### src/rtl/if_id_reg.sv
// IF/ID pipeline boundary register.
// Holds fetched {instruction, address} pairs for the decode stage behind a
// valid/ready handshake. A one-entry skid register absorbs decode
// back-pressure, so ready_o can come straight from a flop and no entry is
// dropped or duplicated. A flush discards everything held and drives a NOP
// bubble.
module if_id_reg #(
    parameter logic [31:0] NOP_INST = 32'h0000_0013,
    parameter logic [31:0] RST_ADDR = 32'h0000_0000
) (
    input  logic        clk,
    input  logic        rst_n,
    input  logic [31:0] inst_i,
    input  logic [31:0] inst_addr_i,
    input  logic        valid_i,
    output logic        ready_o,
    input  logic        flush_i,
    output logic [31:0] inst_o,
    output logic [31:0] inst_addr_o,
    output logic        valid_o,
    input  logic        ready_i
);

    typedef enum logic [1:0] {
        EMPTY = 2'd0,  // main register invalid
        ONE   = 2'd1,  // main valid, skid empty
        FULL  = 2'd2   // main and skid valid (skid is the younger entry)
    } state_t;

    state_t      state, state_nxt;
    logic [31:0] main_inst, main_inst_nxt;
    logic [31:0] main_addr, main_addr_nxt;
    logic [31:0] skid_inst, skid_inst_nxt;
    logic [31:0] skid_addr, skid_addr_nxt;
    logic        valid_q, ready_q;
    logic        fire_in, fire_out;

    assign fire_in  = valid_i & ready_q;
    assign fire_out = valid_q & ready_i;

    // Next-state and next-contents decode; flush overrides every transition.
    always_comb begin
        // NOTE: every signal written here gets a default first so no path
        // leaves one unassigned, which would infer a latch.
        state_nxt     = state;
        main_inst_nxt = main_inst;
        main_addr_nxt = main_addr;
        skid_inst_nxt = skid_inst;
        skid_addr_nxt = skid_addr;

        if (flush_i) begin
            state_nxt     = EMPTY;
            main_inst_nxt = NOP_INST;
            main_addr_nxt = RST_ADDR;
            skid_inst_nxt = NOP_INST;
            skid_addr_nxt = RST_ADDR;
        end else begin
            unique case (state)
                EMPTY: begin
                    if (fire_in) begin
                        state_nxt     = ONE;
                        main_inst_nxt = inst_i;
                        main_addr_nxt = inst_addr_i;
                    end
                end
                ONE: begin
                    if (fire_in && fire_out) begin
                        main_inst_nxt = inst_i;
                        main_addr_nxt = inst_addr_i;
                    end else if (fire_in) begin
                        state_nxt     = FULL;
                        skid_inst_nxt = inst_i;
                        skid_addr_nxt = inst_addr_i;
                    end else if (fire_out) begin
                        // Bubble: instruction becomes NOP, address keeps the
                        // last delivered value.
                        state_nxt     = EMPTY;
                        main_inst_nxt = NOP_INST;
                    end
                end
                FULL: begin
                    // ready_o is low here, so no new entry can arrive.
                    if (fire_out) begin
                        state_nxt     = ONE;
                        main_inst_nxt = skid_inst;
                        main_addr_nxt = skid_addr;
                        skid_inst_nxt = NOP_INST;
                        skid_addr_nxt = RST_ADDR;
                    end
                end
                default: begin
                    state_nxt     = EMPTY;
                    main_inst_nxt = NOP_INST;
                    main_addr_nxt = RST_ADDR;
                end
            endcase
        end
    end

    // State, storage and registered handshake outputs.
    always_ff @(posedge clk or negedge rst_n) begin
        if (!rst_n) begin
            // NOTE: the skid and main data registers are reset too, so the
            // outputs are never X after reset and a stale skid is never seen.
            state     <= EMPTY;
            main_inst <= NOP_INST;
            main_addr <= RST_ADDR;
            skid_inst <= NOP_INST;
            skid_addr <= RST_ADDR;
            valid_q   <= 1'b0;
            ready_q   <= 1'b1;
        end else begin
            // NOTE: non-blocking assignments so every flop samples the
            // pre-edge values regardless of statement order.
            state     <= state_nxt;
            main_inst <= main_inst_nxt;
            main_addr <= main_addr_nxt;
            skid_inst <= skid_inst_nxt;
            skid_addr <= skid_addr_nxt;
            valid_q   <= (state_nxt != EMPTY);
            ready_q   <= (state_nxt != FULL);
        end
    end

    assign inst_o      = main_inst;
    assign inst_addr_o = main_addr;
    assign valid_o     = valid_q;
    assign ready_o     = ready_q;

endmodule

### config.mk
export PLATFORM = ihp-sg13g2
export DESIGN_NAME = if_id_reg
export DESIGN_NICKNAME = d
export VERILOG_FILES = /design/src/rtl/if_id_reg.sv
export SDC_FILE = /design/constraint.sdc
export NUM_CORES = 1
export LEC_CHECK = 0
export ABC_AREA = 1
export BUFFER_PORTS_ARGS = -buffer_cell sg13g2_buf_1
export CORE_ASPECT_RATIO = 1.25
export CORE_MARGIN = 24
export CORE_UTILIZATION = 45
export CTS_BUF_LIST = sg13g2_buf_4 sg13g2_buf_8
export DETAILED_ROUTE_END_ITERATION = 10
export PLACE_DENSITY = 0.75
export SYNTH_ARGS = -nofsm -noshare
export SYNTH_HDL_FRONTEND = slang
export SYNTH_SLANG_ARGS = --single-unit
### constraint.sdc
create_clock -name clk -period 2.4 [get_ports clk]
set_clock_uncertainty 0.1 [all_clocks]
set_input_delay 0.24 -clock clk [delete_from_list [all_inputs] [get_ports clk]]
set_output_delay 0.24 -clock clk [all_outputs]
set_load 0.01 [all_outputs]
== After elaboration in Yosys (flattened, before gate mapping) ==
Cells that the tools add are included.
Cells by class
  multiplexer cells: 26
  magnitude comparators: 0
  bitwise gates (word level): 2
  reductions and logical operators: 7
  shift-type cells: 0
  div/mod/pow operators: 0
  multiply operators: 0
  equality and inequality tests: 10
  add/sub/neg operators: 0
Operator list (number)
  32-bit two-way mux: 15
  32-bit one-hot mux with 3 select lines: 2
  32-bit one-hot mux with 2 select lines: 2
  3-bit != test (second input constant): 5
  2-bit two-way mux: 6
  4-bit != test (second input constant): 2
  4-bit AND reduction: 2
  2-bit one-hot mux with 3 select lines: 1
  3-bit AND reduction: 1
  3-bit nonzero test: 1
  1-bit AND: 2
  2-bit by 1-bit == test with 1-bit output (second input constant): 1
  2-bit == test (second input constant): 1
  2-bit logical NOT: 1
  2-bit != test (second input constant): 1
  2-bit nonzero test: 1
  1-bit logical AND: 1
Word-level totals
  input port bits: 69
  logic and storage cells: 52
  memories: 0
  output and inout port bits: 66
  RAM bits: 0
  bits in registers: 132
  memory bits (read-only): 0
  bits in latches: 0

== Logic depth before layout (Yosys ltp) ==
Gate-level depths: netlist (run 1).
  depth in word-level cells: 7
  mapped depth: 11
  gate-level depth less buffers: 9

== Worst setup path before layout (run 1) ==
OpenSTA, ideal clock, no wires.
  path kind: input -> register
  start: in ready_i
  end: reg skid_inst[0]
  setup time: 119 ps
  data required time: 2181 ps
  buffers on the path: 2
  cell stages on the path: 10
  slack: 1340 ps
  arrival time: 841 ps
  cells stage by stage: nand2_1 > nand2_1 > nand2_2 > nand2_1 > nand2_2 > nand2_1 > buf_8 > buf_8 > nand2_1 > nand2_1
Between the ends
  longest elaborated chain between the ends: 4
  elaborated cells between the ends (all ways): 5
Ends and longest elaborated chain
  start, declared: line 21  | input logic ready_i
  1-bit AND (*): line 39  | assign fire_out = valid_q & ready_i;
  1-bit logical AND: line 67  | if (fire_in && fire_out) begin
  3-bit != test (no source line)
  4-bit AND reduction (no source line) (*)
  end signal, assigned: line 118  | skid_inst <= skid_inst_nxt;
  end, declared: line 33  | logic [31:0] skid_inst, skid_inst_nxt;
Every way passes the cells marked *; elsewhere a longest branch is shown, timed or not.
A chain may end at the register's enable or synchronous reset.

== Final worst setup path (run 1) ==
  start: reg state[0]
  end: reg skid_inst[27]
Between the ends
  longest elaborated chain between the ends: 3
  elaborated cells between the ends (all ways): 9
Ends and longest elaborated chain
  start, declared: line 30  | state_t state, state_nxt;
  start signal, assigned: line 115  | state <= state_nxt;
  2-bit by 1-bit == test with 1-bit output or 2-bit == test (tied branches): line 58  | unique case (state)
  3-bit != test (no source line), or another cell as far along
  4-bit AND reduction (no source line) or 32-bit two-way mux (tied branches)
Several ways; a longest one is shown, not always the timed one.

==> impl_metrics.ini, run 1 <==
[grt]
grt_max_degree = 17
antenna_found_initial = 0
grt_usage = 0.07582
first_global_vias = 6202
grt_overflow_total = 0
grt_first_pass_wirelength_um = 40830

[die]
rows = 49
die_x_um = 198.2
tap_cells = 0
die_h_um = 235.8
start_util = 0.4576
dieArea_um2 = 46740
boundaryPins = 135
core_um2 = 27740

[timing]
tightest_slew_ns = 0.2649
grt_setup_unrepaired = no
holdWs_ns = 0.08084
setup_viol = 0
slew_viol_final = 0
hold_violations = 0
fin_setup_tns_ns = 0
min_period_over_period = 0.6945
min_period_ns = 1.667
drv_fanout = 1
fmax_mhz = 600.0
setup_ws_ns = 0.7332
relSlewSlack = 0.8944

[cts]
root_buffer = buf_8
cts_max_level = 5
cts_setup_buffers = 0
cts_buffers = 49
clk_transition_reported_paths_ns = 0.02
cts_tree = built
cts.sinks = 132
clk_path_buf_depth = 3
clk_latency_ns = 0.30
ctsHoldBuffers = 0
cts_resized = 0

[status]
violations = fanout limit
status = complete, but fails checks

[routing]
routedLengthmetal2_um = 14150
dr.pass1.iters = 4
routed_wl_um = 25780
first_iter_violations = 238
wire_per_inst_um = 22.86
drc = 0
wl_metal4_um = 500
ant_nets = 0
vias = 5989
metal3_length_um = 11130
via_per_inst = 5.309

[power]
total_power_mw = 7.425
ir_drop_mv = 8.234
p_per_area_nw_per_um2 = 502.4
leakagePower_nw = 864.6

[critical_path]
r2r_cells = 10
crit_type = register to register
cp.required_ns = 2.48
cp_data_arrival_time_ns = 1.75
r2r-start = state[0]$_DFF_PN0_
regToRegSetupSlack_ns = 0.73
crit_path_max_fanout = 8
end_kind = register
r2r_end = skid_inst[27]$_DFFE_PN0P_
startpoint_type = register

[logic_synthesis]
netlist_instances = 907
avgSynthCellArea_um2 = 14.00
ys_seq_area_frac = 0.5094
yosys.area.top_type = dfrbpq_1
syn-cell-area_um2 = 12690
ys_ff_latch = 132
synthTopCellsByCount = nand2_1 (279), nor2_1 (153), dfrbpq_1 (132)
yosysMostFrequentCell = nand2_1
mappedNetlistNets = 976
synth_cell_types = 18
ys_top_cells_by_area = dfrbpq_1 (51%), nand2_1 (16%), nand3_1 (8.9%)
synthFlopType = dfrbpq_1
synth_top_area_frac = 0.5094
yosys_warnings = 1

[worst_hold_path]
whs_path_depth = 4
hold_end = skid_inst[0]$_DFFE_PN1P_
hold_path_startpoint = inst_i[0]
hp-class = input pin to register

[final_layout]
final_nets = 1195
design_area_um2 = 14780
synthToLayoutAreaGrowth_pct = 16.44
antennaDiodeCount = 0
drive_gt1_frac = 0.06294
nFillCells = 1698

[placement]
place_worst_setup_slack_ns = 0.7200
io_buffers = 134
dpl_cell_area_um2 = 13600
dp.final_hpwl_um = 20620
globalplace.congestion = 0.5251

[flow_run]
maxCapViolCount = 0
==> sequential cells by signal (all words and copies together) (netlist names) <==
register and cells:
inst_addr_o 32, ready_o 1, state 2, valid_o 1
skid_inst 32, inst_o 32, skid_addr 32
==> routing by layer <==
metal,vias to the layer above,part of all wire,track usage
Metal5,-,0,0
Metal4,0,0.019,0
Metal3,93,0.43,0.1175
Metal1,3346,-,-
Metal2,2550,0.55,0.1944
==> critical path: stages, from the launching register on <==
cell	delay (ns)
dfrbpq_1	0.22
inv_1	0.09
nand2_2	0.06
nand2_1	0.19
inv_1	0.08
nand2_2	0.11
nand2_1	0.16
buf_1	0.21
buf_1	0.20
nand2_1	0.09
nand2_1	0.04
==> cells in the final DEF, fill, tap and decap left out <==
master and instances:
nor3_1 1, inv_2 4, a21oi_2 4, o21ai_1 36, nand2_2 7, and2_1 1, nand2_1 279, nand3_1 124
nor2b_1 30, buf_8 49, a21oi_1 1, inv_1 76, nor2_2 3, buf_2 4, nor2_1 153, dfrbpq_1 132
buf_1 224
==> power breakdown <==
| group | total, mW | switching [mW] | internal (mW) |
|---|---|---|---|
| clock | 2.21 | 0.720 | 1.49 |
| sequential | 3.95 | 0.181 | 3.77 |
| combinational | 1.26 | 0.819 | 0.440 |
==> cell type report <==
| class | count | area, um^2 | area share |
|---|---|---|---|
| clock buffers | 49 | 1156 | 0.07820 |
| clock inverters | 4 | 21.77 | 0.001473 |
| inverters | 76 | 420.9 | 0.02848 |
| multi-input cells | 639 | 5053 | 0.3419 |
| flip-flops and latches | 132 | 6467 | 0.4375 |
| repair buffers | 228 | 1662 | 0.1124 |
==> worst max path at each step <==
stage | from | to | slack (ns) | cells past startpoint
floorplan | ready_i | skid_inst[0]$_DFFE_PN1P_ | 1.34 | 10
global placement | valid_i | inst_o[17]$_DFFE_PN0P_ | 0.75 | 9
detailed placement | valid_i | inst_o[14]$_DFFE_PN0P_ | 0.72 | 9
CTS | state[0]$_DFF_PN0_ | skid_inst[27]$_DFFE_PN0P_ | 0.75 | 10
global route | state[0]$_DFF_PN0_ | skid_inst[27]$_DFFE_PN0P_ | 0.58 | 10
finish | state[0]$_DFF_PN0_ | skid_inst[27]$_DFFE_PN0P_ | 0.73 | 10
==> stage by stage <==
stage / std cells / util
2_1_floorplan: 907 / -
3_3_place_gp: 1075 / 0.4904
3_5_place_dp: 1075 / 0.4904
4_1_cts: 1128 / 0.5328
5_1_grt: 1128 / 0.5328
6_report: 1128 / 0.5328
==> logic make-up (layout without fill, tap and decap cells) <==
logic type | Yosys count | count (layout) | synth area share
AND/OR/NAND/NOR | 598 | 598 | 0.3671
buffers and inverters | 136 | 357 | 0.09248
flip-flops | 132 | 132 | 0.5094
AO/OA/AOI/OAI | 41 | 41 | 0.03102
Power figures use the tool's default switching activity.
==> inputs of run 2 (changes only) <==
--- a/config.mk
+++ b/config.mk
@@ -5,14 +5,14 @@
 export SDC_FILE = /design/constraint.sdc
 export NUM_CORES = 1
 export LEC_CHECK = 0
-export ABC_AREA = 1
+export ABC_AREA = 0
 export BUFFER_PORTS_ARGS = -buffer_cell sg13g2_buf_1
 export CORE_ASPECT_RATIO = 1.25
 export CORE_MARGIN = 24
 export CORE_UTILIZATION = 45
 export CTS_BUF_LIST = sg13g2_buf_4 sg13g2_buf_8
 export DETAILED_ROUTE_END_ITERATION = 10
-export PLACE_DENSITY = 0.75
+export PLACE_DENSITY = 0.79
 export SYNTH_ARGS = -nofsm -noshare
 export SYNTH_HDL_FRONTEND = slang
 export SYNTH_SLANG_ARGS = --single-unit
==> constraint.sdc (replaced) <==
create_clock -name clk -period 1.4 [get_ports clk]
set_clock_uncertainty 0.1 [all_clocks]
set_input_delay 0.14 -clock clk [delete_from_list [all_inputs] [get_ports clk]]
set_output_delay 0.14 -clock clk [all_outputs]
set_load 0.01 [all_outputs]
==> run 2 against run 1 <==
The run still ends with fanout limit unresolved. Core utilization up 5.3 points. Critical path type unchanged. Highest routed layer unchanged. Setup slack lost 0.68 ns. Sequential share of layout area decreased by 1.3 points. Power is 50% higher. Die area decreased by 3.6%. Wire length decreased by 3.8%.
==> impl_metrics.ini, run 2 <==
[routing]
drc = 0
dr.pass1.iters = 4
vias = 5122
ant_nets = 0
first_iter_violations = 194
wire_per_inst_um = 27.80
routed_wl_um = 24800
via_per_inst = 5.742

[final_layout]
nFillCells = 1279
antennaDiodeCount = 0
final_nets = 959
layout_common_cells = buf_1 (199), dfrbpq_1 (131), mux2_1 (117), o21ai_1 (73), and2_1 (64)
drive_gt1_frac = 0.1177
synthToLayoutAreaGrowth_pct = 25.86
final_common_cell = buf_1

[critical_path]
r2r_end = skid_inst[28]$_DFFE_PN0P_
startpoint_type = register
crit_path_max_fanout = 8
regToRegSetupSlack_ns = 0.05
cp_data_arrival_time_ns = 1.43
r2r_cells = 5
crit_type = register to register
cp.required_ns = 1.48
r2r-start = state[0]$_DFF_PN0_
end_kind = register

[worst_hold_path]
hp-class = input pin to register
whs_path_depth = 3
hold_end = skid_inst[8]$_DFFE_PN0P_
hold_path_startpoint = inst_i[8]

[logic_synthesis]
ys_ff_latch = 132
yosys.area.top_type = dfrbpq_1
yosys_warnings = 1
netlist_instances = 609
ys_top_cells_by_area = dfrbpq_1 (53%), mux2_1 (18%), o21ai_1 (5.5%)
synthFlopType = dfrbpq_1
syn-cell-area_um2 = 12110
synth_top_area_frac = 0.5338
ys_seq_area_frac = 0.5338
mappedNetlistNets = 678
synthTopCellsByCount = dfrbpq_1 (132), mux2_1 (117), o21ai_1 (73)
yosysMostFrequentCell = dfrbpq_1
avgSynthCellArea_um2 = 19.89
synth_cell_types = 25

[die]
tap_cells = 0
die_h_um = 231.4
core_um2 = 26010
rows = 47
start_util = 0.4658
boundaryPins = 135
die_x_um = 194.8
dieArea_um2 = 45080

[timing]
setup_viol = 0
fmax_mhz = 742.3
relSlewSlack = 0.9037
grt_setup_unrepaired = yes
slew_viol_final = 0
min_period_over_period = 0.9623
hold_violations = 0
holdWs_ns = 0.01599
min_period_ns = 1.347
tightest_slew_ns = 0.2414
fin_setup_tns_ns = 0
drv_fanout = 1

[power]
power_switching_mw = 2.066
p_per_area_nw_per_um2 = 732.3
combPwrFrac = 0.129
pwr-share-seq = 0.531
swShare = 0.1850
p_int_mw = 9.100
clkPwrFrac = 0.339
ir_drop_mv = 6.999
leakagePower_nw = 801.6

[cts]
cts_setup_buffers = 0
cts_max_level = 5
cts_tree = built
cts_buffers = 49
root_buffer = buf_8
clk_path_buf_depth = 3
clk_latency_ns = 0.30
clk_transition_reported_paths_ns = 0.03
cts.sinks = 132

[grt]
grt_overflow_total = 0
grt_usage = 0.07222
antenna_found_initial = 0
grt_max_degree = 17
first_global_vias = 5447
grt_first_pass_wirelength_um = 37480

[placement]
globalplace.congestion = 0.5631
dp.final_hpwl_um = 18200
io_buffers = 134

[status]
violations = fanout limit
status = complete, but fails checks

[flow_run]
maxCapViolCount = 0
[run 2: cell count changes in the layout (fill, tap and decap cells not counted), sizes merged, moves of 11 or more]
| cell | previous run | this run |
|---|---|---|
| and2 | 1 | 66 |
| buf | 277 | 288 |
| dlygate4sd3 | 0 | 40 |
| inv | 80 | 44 |
| mux2 | 0 | 126 |
| nand2 | 286 | 63 |
| nand3 | 124 | 4 |
| nand3b | 0 | 29 |
| nor2 | 156 | 6 |
| nor2b | 30 | 2 |
| o21ai | 36 | 73 |
[run 2: power by group through the flow]
stage                     Sequential [mW]  Clock, mW  Combinational [mW]
after CTS                            5.93       3.81                1.42
after global routing                 5.98       4.01                1.57
after global placement               5.96          0                1.33
after floorplan                      5.97          0               0.909
after detailed placement             5.96          0                1.36
final                                5.93       3.79                1.44
[run 2: worst max-delay path, stage by stage, from the launching register on]
cell and delay [ns]:
dfrbpq_1 0.25, nand2_1 0.15, o21ai_1 0.20, buf_4 0.19
buf_2 0.16, mux2_1 0.18
[run 2: worst max-delay path by stage]
stage | startpoint | endpoint | slack, ns | depth (start not counted)
final | state[0]$_DFF_PN0_ | skid_inst[28]$_DFFE_PN0P_ | 0.05 | 5
after detailed placement | state[1]$_DFF_PN0_ | inst_o[22]$_DFFE_PN0P_ | 0.02 | 6
after global routing | state[0]$_DFF_PN0_ | inst_o[11]$_DFFE_PN0P_ | -0.02 | 7
after floorplan | state[0]$_DFF_PN0_ | inst_o[10]$_DFFE_PN0P_ | 0.22 | 7
after CTS | state[1]$_DFF_PN0_ | inst_o[21]$_DFFE_PN0P_ | 0.04 | 6
after global placement | state[1]$_DFF_PN0_ | inst_o[21]$_DFFE_PN0P_ | 0.05 | 6
[run 2: timing repair]
action	4_1_cts	5_1_grt
gates resized for setup	1	3
setup endpoints to repair	1	46
hold buffers	30	10
endpoints found under the hold margin	33	10
[run 2: cells by family after synthesis]
logic type             synth area share
and+or+nand+nor                  0.1351
muxes                            0.1901
buffers and inverters           0.07953
DFF                              0.5338
AOI/OAI and AO/OA               0.06155
[run 2: cell type report]
cell class / instances / area [um^2] / area share
Inverter: 40 / 217.7 / 0.01428
Timing Repair Buffer: 279 / 2698 / 0.1769
Sequential cell: 132 / 6468 / 0.4242
Clock inverter: 4 / 21.77 / 0.001428
Multi-Input combinational cell: 388 / 4687 / 0.3074
Clock buffer: 49 / 1156 / 0.07580
[run 2: metrics by stage]
step,std cells,setup WS [ns],instance area (um^2),total power [mW],util
2_1_floorplan,609,0.2216,12110,6.881,-
5_1_grt,892,-0.02236,15250,11.56,0.5863
3_3_place_gp,798,0.04772,13400,7.289,0.5152
4_1_cts,882,0.03778,15080,11.16,0.5796
6_report,892,0.05280,15250,11.17,0.5863
3_5_place_dp,799,0.02080,13410,7.323,0.5155
[run 2: routing by layer]
layer	track usage	up-vias	routed length, um
Metal1	-	2716	-
Metal2	0.1716	2291	12790
Metal3	0.1209	115	11360
Metal4	0.001739	0	639
Metal5	0	-	0
==> inputs of run 3 (changes only) <==
--- a/config.mk
+++ b/config.mk
@@ -13,6 +13,7 @@
 export CTS_BUF_LIST = sg13g2_buf_4 sg13g2_buf_8
 export DETAILED_ROUTE_END_ITERATION = 10
 export PLACE_DENSITY = 0.79
+export RECOVER_POWER = 50
 export SYNTH_ARGS = -nofsm -noshare
 export SYNTH_HDL_FRONTEND = slang
 export SYNTH_SLANG_ARGS = --single-unit
==> run 3 against run 2 <==
The run still ends with fanout limit unresolved. Wire length barely moved. Cell count did not move. Maximum frequency rose by 0.31%. First-iteration DRC count rose by 9.8%. Critical path type unchanged. Largest cell class unchanged. Largest power group unchanged.
==> impl_metrics.ini, run 3 (same netlist as run 2, synthesis figures left out) <==
[die]
rows = 47
core_um2 = 26010
tap_cells = 0
die_x_um = 194.8
start_util = 0.4658
dieArea_um2 = 45080
boundaryPins = 135
die_h_um = 231.4

[routing]
wl_metal4_um = 750
metal3_length_um = 11360
via_per_inst = 5.756
routed_wl_um = 24770
first_iter_violations = 213
drc = 0
ant_nets = 0
wire_per_inst_um = 27.77
routedLengthmetal2_um = 12660
dr.pass1.iters = 4
vias = 5134

[placement]
dpl_cell_area_um2 = 13410
dp.cells = 799
globalplace.congestion = 0.5631
io_buffers = 134
dp.final_hpwl_um = 18200

[critical_path]
cp_data_arrival_time_ns = 1.43
regToRegSetupSlack_ns = 0.06
cpMaxStageDelayCell = dfrbpq_1
path_cells = nand2_1, o21ai_1, buf_4, buf_2, mux2_1
r2r-start = state[0]$_DFF_PN0_
crit_type = register to register
cp.required_ns = 1.48
r2r_cells = 5
worstSetupStartpoint = state[0]$_DFF_PN0_
crit_path_end = skid_inst[28]$_DFFE_PN0P_
end_kind = register
r2r_end = skid_inst[28]$_DFFE_PN0P_
cp_slowest_stage_delay_ns = 0.25
startpoint_type = register
crit_path_max_fanout = 8

[cts]
root_buffer = buf_8
cts_tree = built
cts_max_level = 5
cts_buffers = 49
clk_path_buf_depth = 3
clk_latency_ns = 0.31
cts_setup_buffers = 0
clk_transition_reported_paths_ns = 0.03
cts.sinks = 132

[status]
status = complete, but fails checks
violations = fanout limit

[timing]
relSlewSlack = 0.9036
drv_fanout = 1
holdWs_ns = 0.01561
fmax_mhz = 744.6
setup_viol = 0
grt_setup_unrepaired = yes
fin_setup_tns_ns = 0
slew_viol_final = 0
tightest_slew_ns = 0.2417
hold_violations = 0
min_period_over_period = 0.9593
min_period_ns = 1.343

[final_layout]
nFillCells = 1299
stdcell_count = 892
layout_common_cells = buf_1 (214), dfrbpq_1 (131), mux2_1 (117), o21ai_1 (73), and2_1 (64)
synthToLayoutAreaGrowth_pct = 24.40
antennaDiodeCount = 0
final_nets = 959
final_common_cell = buf_1
drive_gt1_frac = 0.1009
design_area_um2 = 15070

[power]
p_per_area_nw_per_um2 = 738.9
ir_drop_mv = 6.997
leakagePower_nw = 805.1

[grt]
grt_usage = 0.07222
grt_first_pass_wirelength_um = 37480
grt_max_degree = 17
antenna_found_initial = 0
first_global_vias = 5447
grt_overflow_total = 0

[worst_hold_path]
whs_path_depth = 3
hp-class = input pin to register

[flow_run]
maxCapViolCount = 0
run 3: timing repair:
item | CTS | global route
gates resized for setup | 1 | 3
hold buffers | 30 | 10
endpoints found under the hold margin | 33 | 10
endpoints found under the setup margin | 1 | 46
run 3: worst max-delay path, delay by kind of cell (launching register included):
family                 cells  cell delay, ns
DFF                        1            0.25
and+or+nand+nor            1            0.14
buffers and inverters      2            0.35
muxes                      1            0.18
AOI/OAI and AO/OA          1            0.20
run 3: how the worst min path moves through the flow:
stage,from,slack (ns),end
detailed placement,inst_o[4]$_DFFE_PN1P_,0.19,inst_o[4]$_DFFE_PN1P_
floorplan,rst_n,0.14,inst_addr_o[0]$_DFFE_PN0P_
global placement,inst_o[1]$_DFFE_PN1P_,0.18,inst_o[1]$_DFFE_PN1P_
global route,inst_addr_i[10],0.0008,skid_addr[10]$_DFFE_PN0P_
CTS,inst_addr_i[28],0.001,skid_addr[28]$_DFFE_PN0P_
finish,inst_i[8],0.02,skid_inst[8]$_DFFE_PN0P_
run 3: area by class of cell:
| class | instances | area, um^2 | area share |
|---|---|---|---|
| clock buffers | 49 | 1156 | 0.07669 |
| multi-input cells | 388 | 4687 | 0.3110 |
| repair buffers | 279 | 2520 | 0.1672 |
| clock inverters | 4 | 21.77 | 0.001445 |
| inverters | 40 | 217.7 | 0.01445 |
| flip-flops and latches | 132 | 6468 | 0.4292 |
run 3: per-stage QoR:
stage                       util  worst slack [ns]  power, mW
final                     0.5794           0.05703      11.14
after global routing      0.5794          -0.02236      11.53
after CTS                 0.5796           0.03778      11.16
after detailed placement  0.5155           0.02080      7.323
after global placement    0.5152           0.04772      7.289
after floorplan                -            0.2216      6.881
run 3: routing by layer:
layer | global-route usage | share of wire | up-vias
Metal5 | 0 | 0 | -
Metal4 | 0.001739 | 0.030 | 0
Metal2 | 0.1716 | 0.51 | 2304
Metal3 | 0.1209 | 0.46 | 115
Metal1 | - | - | 2715
run 3: where the power goes:
part           total, mW  internal (mW)  switching [mW]
registers           5.93           5.76           0.174
logic               1.41          0.754           0.657
clock network       3.79           2.56            1.23
total               11.1           9.07            2.06
